$ cat src/rtl/color_symbol_decoder.sv
// Decodes a stream of RGB sensor samples into 2-bit color symbols.
// A symbol is accepted after STABLE_COUNT matching samples, and only once a qualified gap has been seen.
module color_symbol_decoder #(
   parameter int STABLE_COUNT = 4,
   parameter int THRESH       = 128
) (
   input  logic       clk,
   input  logic       reset,
   input  logic       sampleValid,
   input  logic [7:0] red,
   input  logic [7:0] green,
   input  logic [7:0] blue,
   output logic       colorReady,
   output logic [1:0] color,
   output logic [7:0] glitchCount
);

   localparam logic [1:0] SEEK_GAP    = 2'd0;
   localparam logic [1:0] WAIT_SYMBOL = 2'd1;
   localparam logic [1:0] QUALIFY     = 2'd2;
   localparam logic [1:0] HOLD        = 2'd3;

   localparam logic [3:0] STABLE_LIM = 4'(STABLE_COUNT);
   localparam logic [7:0] THRESH_LVL = 8'(THRESH);

   logic [1:0] state;
   logic [3:0] gap_cnt;
   logic [3:0] run_cnt;
   logic [1:0] candidate;

   logic       red_hi;
   logic       green_hi;
   logic       blue_hi;
   logic       is_gap;
   logic       is_color;
   logic [1:0] sample_code;
   logic       gap_done;
   logic       run_done;
   logic [7:0] glitch_next;

   always_comb begin
      red_hi      = (red >= THRESH_LVL);
      green_hi    = (green >= THRESH_LVL);
      blue_hi     = (blue >= THRESH_LVL);
      is_gap      = 1'b0;
      is_color    = 1'b0;
      sample_code = 2'b00;
      case ({red_hi, green_hi, blue_hi})
         3'b100: begin is_color = 1'b1; sample_code = 2'b00; end
         3'b010: begin is_color = 1'b1; sample_code = 2'b01; end
         3'b001: begin is_color = 1'b1; sample_code = 2'b10; end
         3'b110: begin is_color = 1'b1; sample_code = 2'b11; end
         3'b000: is_gap = 1'b1;
         default: begin is_gap = 1'b0; is_color = 1'b0; end
      endcase
   end

   // Terminal-count detection and the saturating glitch increment
   always_comb begin
      gap_done    = ((gap_cnt + 4'd1) == STABLE_LIM);
      run_done    = ((run_cnt + 4'd1) == STABLE_LIM);
      glitch_next = (glitchCount == 8'hFF) ? glitchCount : glitchCount + 8'd1;
   end

   always_ff @(posedge clk) begin
      if (reset) begin
         state       <= SEEK_GAP;
         gap_cnt     <= 4'd0;
         run_cnt     <= 4'd0;
         candidate   <= 2'b00;
         colorReady  <= 1'b0;
         color       <= 2'b00;
         glitchCount <= 8'd0;
      end else begin
         colorReady <= 1'b0;
         if (sampleValid) begin
            case (state)
               SEEK_GAP, HOLD: begin
                  if (is_gap) begin
                     if (gap_done) begin
                        gap_cnt <= 4'd0;
                        state   <= WAIT_SYMBOL;
                     end else begin
                        gap_cnt <= gap_cnt + 4'd1;
                     end
                  end else begin
                     gap_cnt <= 4'd0;
                  end
               end
               WAIT_SYMBOL: begin
                  if (is_color) begin
                     candidate <= sample_code;
                     run_cnt   <= 4'd1;
                     state     <= QUALIFY;
                  end
               end
               QUALIFY: begin
                  if (is_color && sample_code == candidate) begin
                     if (run_done) begin
                        run_cnt    <= 4'd0;
                        gap_cnt    <= 4'd0;
                        colorReady <= 1'b1;
                        color      <= candidate;
                        state      <= HOLD;
                     end else begin
                        run_cnt <= run_cnt + 4'd1;
                     end
                  end else if (is_color) begin
                     candidate   <= sample_code;
                     run_cnt     <= 4'd1;
                     glitchCount <= glitch_next;
                  end else begin
                     // Gap or invalid pattern aborts the run
                     run_cnt     <= 4'd0;
                     glitchCount <= glitch_next;
                     state       <= WAIT_SYMBOL;
                  end
               end
               default: state <= SEEK_GAP;
            endcase
         end
      end
   end

endmodule

$ cat config.mk
export PLATFORM = asap7
export DESIGN_NAME = color_symbol_decoder
export DESIGN_NICKNAME = d
export VERILOG_FILES = /design/src/rtl/color_symbol_decoder.sv
export SDC_FILE = /design/constraint.sdc
export NUM_CORES = 1
export LEC_CHECK = 0
export ABC_AREA = 1
export BUFFER_PORTS_ARGS = -buffer_cell BUFx2_ASAP7_75t_R
export CAP_MARGIN = 5
export CORE_ASPECT_RATIO = 0.8
export CORE_UTILIZATION = 40
export CORNER = WC
export CTS_CLUSTER_DIAMETER = 8
export DETAILED_ROUTE_END_ITERATION = 10
export SETUP_SLACK_MARGIN = 2.0
export SLEW_MARGIN = 15
export SYNTH_ARGS = -nofsm -noshare
export SYNTH_HDL_FRONTEND = slang
export SYNTH_SLANG_ARGS = --single-unit
$ cat constraint.sdc
# times in ps, capacitances in fF
create_clock -name clk -period 1050 [get_ports clk]
set_clock_uncertainty 10 [all_clocks]
set_input_delay 105 -clock clk [delete_from_list [all_inputs] [get_ports clk]]
set_output_delay 105 -clock clk [all_outputs]
set_load 1 [all_outputs]
==> key figures, run 1 <==
Power
  – Leakage: 290 nW
  – Peak VDD IR: 0.412 mV
  – PwrDens: 1360 nW/µm²

STA
  – Worst Max-Slew Pin Slew: 154 ps
  – Final setup viols: 0
  – WHS: 68.8 ps
  – Final WS setup: 583 ps
  – Slew HR: 0.520
  – Slew Limit Fails: 0
  – Final worst path period need: 467 ps
  – RSZ-0062 raised after global routing: no
  – Final setup TNS: 0 ps
  – Fin crit share: 0.445
  – Final hold violation count: 0
  – Fmax: 2140 MHz

Synth
  – Synth Cell Area: 22.3 µm²
  – Synthesis-stage register bit count: 23
  – Synth warn: 1
  – Synth cell types: 26
  – Cells after Synth: 186
  – Syn Nets: 213
  – Most frequent cell after synthesis: INVx1
  – Most used flip-flop cell after synthesis: DFFHQNx1
  – Synth top area share: 0.301
  – Top cells by count, synth: 32 x INVx1, 23 x DFFHQNx1, 22 x AOI21x1, 21 x NOR2x1, 19 x NAND2x1
  – Avg Cell Area, Syn: 0.120 µm²
  – Register area share after synthesis: 0.301
  – Top cells by area, synth: DFFHQNx1 30%, AOI21x1 12%, NOR2x1 8.2%
  – Yosys top cell by area: DFFHQNx1
  – FFs w/ async S/R, synth: 0

Placement
  – RePlAce Congestion: 0.509
  – Placed cell count: 247
  – Post-DP HPWL: 283 µm
  – Place WS: 507 ps
  – Port Buf Inserts: 16

Final layout
  – # fillers: 305
  – Ant. Diodes: 0
  – Final Non-Filler Cells: 251
  – Register area: 6.71 µm²
  – Area of the multi-input gates: 13.6 µm²
  – Layout area overhead: 11.3%
  – Share of layout cells above drive strength 1: 0.232
  – NumNets Final: 231

Route
  – Vias per std cell: 5.82
  – Iter 0 DRT Violations: 25
  – M4 WL: 16 µm
  – Routed len/inst: 1.37 µm
  – DR WL M3: 164 µm
  – DRT M2 WL: 153 µm
  – DRC errors left: 0
  – Via count: 1461
  – 1st-pass router iterations: 2
  – Routed Wire Length: 343 µm
  – Final ANT Viol Nets: 0

CTS
  – H-Tree Level Count: 1
  – Clock buffer depth: 2
  – Clock sink count: 23
  – # Post-CTS Setup Buffers: 0
  – Clk root buf: BUFx2
  – Clock Latency Late Sink: 73 ps
  – CTS tree: done
  – Cts repair resizes: 0
  – TritonCTS Buffers: 3
  – Worst-path clk slew: 62 ps
  – CTS Hold Bufs: 0

Floorplanning
  – Starting Density: 0.413
  – Boundary pin count: 38
  – Die footprint: 89.7 µm²
  – Die height: 8.67 µm
  – Core ar.: 53.9 µm²
  – Core Rows: 24
  – Die width: 10.3 µm

Min path
  – HP Class: flop to flop
  – Start point of the worst min-delay path: glitchCount[7]
  – Hold Crit Endpoint: glitchCount[7]
  – Worst hold stages: 1

Setup path
  – WP data required: 1093 ps
  – Reg-to-reg slack, setup: 583 ps
  – Crit end category: flop
  – Reg2Reg Depth: 10
  – CP max FO: 14
  – CP startpoint kind: flop
  – CP Class: flop to flop
  – FF-to-FF End: glitchCount[6]
  – Worst R2R Start: glitchCount[1]
  – Arrival @ worst endpoint: 510 ps

Global routing
  – M2 Usage GRT: 0.112
  – Busiest grt layer: M2
  – Pin count of the biggest net entering global routing: 20
  – GR Util M4: 0.0186
  – First-pass GRT wire length: 600 µm
  – Total grt overflow: 0
  – M3 GRT Util: 0.103
  – Total GRT Usage: 0.0506
  – Vias in the first global route: 1414

Job
  – Maxcap violations: 0

Outcome
  – Status: complete, no violations
## sequential cells by signal, summed over array words and instances (netlist names)
signal / flops
gap_cnt: 4
glitchCount: 8
state: 2
colorReady: 1
run_cnt: 4
color: 2
candidate: 2
## kinds of logic (layout without fill, tap and decap cells)
family,after synthesis,count (layout),share of synthesized area
DFF,23,23,0.301
AOI/OAI and AO/OA,50,50,0.256
xor gates and xnor gates,4,4,0.0288
and+or+nand+nor,70,70,0.324
buffers and inverters,39,56,0.0903
## through the flow
stage / instance area, µm² / util / power, W
6_report: 24.8 / 0.460 / 0.0000338
5_1_grt: 24.8 / 0.460 / 0.0000349
3_3_place_gp: 24.5 / 0.455 / 0.0000254
4_1_cts: 24.8 / 0.460 / 0.0000341
2_1_floorplan: 22.3 / - / 0.0000247
3_5_place_dp: 24.5 / 0.455 / 0.0000255
## layout make-up
cell class,count,area share
Clock buffer,4,0.0118
Inverter,36,0.0676
Multi-Input combinational cell,124,0.547
Sequential cell,23,0.270
Tap cell,48,0.0564
Timing Repair Buffer,16,0.0470
## power breakdown
group	internal (W)	total (W)	leakage (nW)	switching [W]
logic	0.00000125	0.00000418	229	0.00000270
registers	0.0000203	0.0000204	57.6	0.0000000331
clock network	0.00000303	0.00000926	3.77	0.00000622
## worst max path at each step
stage                     cells after the start  slack, ps             end            from
after floorplan                               8        610  glitchCount[2]         blue[7]
after global placement                        9        512  glitchCount[6]        green[7]
after detailed placement                      9        507  glitchCount[6]        green[7]
after CTS                                    10        587  glitchCount[6]  glitchCount[1]
after global routing                         10        564  glitchCount[6]  glitchCount[1]
final                                        10        583  glitchCount[6]  glitchCount[1]
## per-layer routing
layer,vias to the layer above,share of wire
M7,-,0
M6,0,0
M5,0,0.023
M4,16,0.047
M3,45,0.48
M2,777,0.45
M1,623,-
## worst max-delay path, stage by stage (launching register included)
cell and delay [ps]:
DFFHQNx1 98, NOR2x1 38, NAND2x1 27, NOR2x1 31, AND2x2 46, NAND2x1 26
OAI21x1 31, NOR2x2 50, NAND2x1 49, NAND2x1 22, NOR2x1 17
## layout by cell type, fill, tap and decap left out
cell type / instances
INVx2: 2
AOI221x1: 1
NOR2x2: 4
NOR3x1: 1
AND2x2: 7
AND3x1: 8
INVx1: 32
INVx3: 1
XNOR2x2: 1
BUFx2: 20
AO21x1: 6
AOI211x1: 1
OAI21x1: 13
AO21x2: 2
INVx4: 1
OA21x2: 5
XOR2x2: 3
NAND2x1: 19
NOR3x2: 1
OR3x1: 1
NAND3x1: 8
NOR2x1: 21
DFFHQNx1: 23
AOI21x1: 22
(Power assumes the default switching activity.)
==> inputs of run 2 (changes only) <==
--- a/config.mk
+++ b/config.mk
@@ -13,6 +13,7 @@
 export CORNER = WC
 export CTS_CLUSTER_DIAMETER = 8
 export DETAILED_ROUTE_END_ITERATION = 10
+export PLACE_DENSITY = 0.65
 export SETUP_SLACK_MARGIN = 2.0
 export SLEW_MARGIN = 15
 export SYNTH_ARGS = -nofsm -noshare
==> constraint.sdc (replaced) <==
# times in ps, capacitances in fF
create_clock -name clk -period 400 [get_ports clk]
set_clock_uncertainty 10 [all_clocks]
set_input_delay 40 -clock clk [delete_from_list [all_inputs] [get_ports clk]]
set_output_delay 40 -clock clk [all_outputs]
set_load 1 [all_outputs]
==> run 2 against run 1 <==
Against the previous run: the run now ends with setup timing unresolved; via count rose by 5.6%; worst setup slack got worse by 580 ps; die area did not move; utilization rose by 5.0 points; non-clock buffer count rose by 32; critical path depth did not move; flip-flop and latch count did not move; global-route usage barely moved; register-to-register slack got worse by 580 ps; largest power group unchanged; cell count rose by 13%; sequential share of layout area fell by 2.7 points; power rose to 2.7 times the previous value.
==> key figures, run 2 (synthesis results as in run 1) <==
Outcome
  – Status: finished, violations left
  – Failing checks: setup timing

Placement
  – Post-DP HPWL: 283 µm
  – RePlAce Congestion: 0.512
  – Port Buf Inserts: 16

Route
  – Via count: 1543
  – Iter 0 DRT Violations: 20
  – Final ANT Viol Nets: 0
  – Routed len/inst: 1.23 µm
  – Routed Wire Length: 349 µm
  – Vias per std cell: 5.43
  – DRC errors left: 0
  – 1st-pass router iterations: 3

Global routing
  – First-pass GRT wire length: 611 µm
  – GR Util M4: 0.0151
  – Total GRT Usage: 0.0509
  – M2 Usage GRT: 0.127
  – Pin count of the biggest net entering global routing: 13
  – Busiest grt layer: M2
  – Vias in the first global route: 1470
  – Total grt overflow: 0
  – M3 GRT Util: 0.0919

Setup path
  – CP delay by family, top: simple AND/OR/NAND/NOR gates
  – Crit path largest cell delay: 95 ps
  – CP max FO: 6
  – Worst Path Buf+Inv: 1
  – Arrival @ worst endpoint: 445 ps
  – Setup crit start: glitchCount[1]
  – Crit-path slowest cell: DFFHQNx1
  – Crit end category: flop
  – Worst R2R Start: glitchCount[1]
  – WP data required: 444 ps
  – CP startpoint kind: flop
  – Crit path cell chain: NOR2x1 > NAND2x1 > NOR2x1 > AND2x2 > NAND2x2 > OAI21x1 > NOR2x2 > BUFx2 > AOI21x1 > NOR2x2
  – CP Class: flop to flop

CTS
  – TritonCTS Buffers: 3
  – Clock Latency Late Sink: 72 ps
  – Worst-path clk slew: 61 ps
  – Clk root buf: BUFx2
  – Clock sink count: 23
  – H-Tree Level Count: 1
  – Clock buffer depth: 2
  – CTS tree: done

Floorplanning
  – Boundary pin count: 38
  – Die height: 8.67 µm
  – Die footprint: 89.7 µm²
  – Core ar.: 53.9 µm²
  – Core Rows: 24
  – Starting Density: 0.413
  – Die width: 10.3 µm

STA
  – WHS: 14.9 ps
  – Fin crit share: 1.00
  – Slew Limit Fails: 0
  – Final setup viols: 3
  – Fmax: 2490 MHz
  – Final worst path period need: 402 ps
  – Final WS setup: -1.60 ps
  – RSZ-0062 raised after global routing: yes
  – Final setup TNS: -3.78 ps
  – Worst Max-Slew Pin Slew: 96.0 ps
  – Final hold violation count: 0
  – Slew HR: 0.700

Final layout
  – Layout area overhead: 23.5%
  – # fillers: 300
  – Most common cell after layout, fill and taps aside: BUFx2
  – Number of flip-flops in the largest register: 8
  – Area of the multi-input gates: 13.7 µm²
  – Biggest regs: glitchCount x8, gap_cnt x4, run_cnt x4
  – Biggest register: glitchCount
  – Share of layout cells above drive strength 1: 0.347
  – Most frequent cells in the layout: 46 x BUFx2, 30 x INVx1, 23 x DFFHQNx1
  – NumNets Final: 264
  – Register area: 6.71 µm²
  – Ant. Diodes: 0

Job
  – Maxcap violations: 0

Min path
  – Start point of the worst min-delay path: reset
  – HP Class: input port to flop

Power
  – PwrDens: 3280 nW/µm²
  – Peak VDD IR: 1.35 mV
  – Leakage: 359 nW
-- run 2: final timing paths --
check              endpoint  slack (ps)  depth (start not counted)
min reg2reg  glitchCount[7]          69                          1
max reg2reg  glitchCount[2]          -2                         10
min              run_cnt[0]          15                          3
max          glitchCount[2]          -2                         10
-- run 2: power breakdown --
part	internal (W)	switching [W]
registers	0.0000533	0.0000000860
logic	0.00000470	0.00000758
clock network	0.00000796	0.0000162
-- run 2: worst min-delay path: cells and delay by family --
| family | cells | cell delay (ps) |
|---|---|---|
| AO/OA/AOI/OAI | 1 | 25 |
| buffers and inverters | 2 | 59 |
-- run 2: layout make-up --
type / count / share of cell area
multi-input cells: 125 / 0.498
flip-flops and latches: 23 / 0.244
repair buffers: 48 / 0.135
inverters: 36 / 0.0620
well taps: 48 / 0.0509
clock buffers: 4 / 0.0106
-- run 2: metrics by stage --
step	area [µm²]	total power (W)	setup slack [ps]	utilization	std cells
after global routing	27.5	0.0000925	-18.0	0.511	284
after CTS	27.1	0.0000901	-5.64	0.503	280
after floorplan	22.4	0.0000643	-20.0	-	186
after global placement	26.4	0.0000674	-10.4	0.490	271
after detailed placement	26.4	0.0000674	-11.3	0.490	271
final	27.5	0.0000902	-1.60	0.511	284
-- run 2: layer usage --
metal / routed length (µm) / vias up
M7: 0 / -
M6: 0 / 0
M5: 10 / 0
M4: 18 / 10
M3: 153 / 52
M2: 166 / 791
M1: - / 690
-- run 2: repair_timing --
action / 4_1_cts / 5_1_grt
endpoints found under the hold margin: 3 / 0
setup buffers: 2 / 4
hold buffers: 2 / 0
endpoints found under the setup margin: 6 / 20
resized for setup: 2 / 1
gates cloned: 1 / 0
pin swaps: 4 / 6
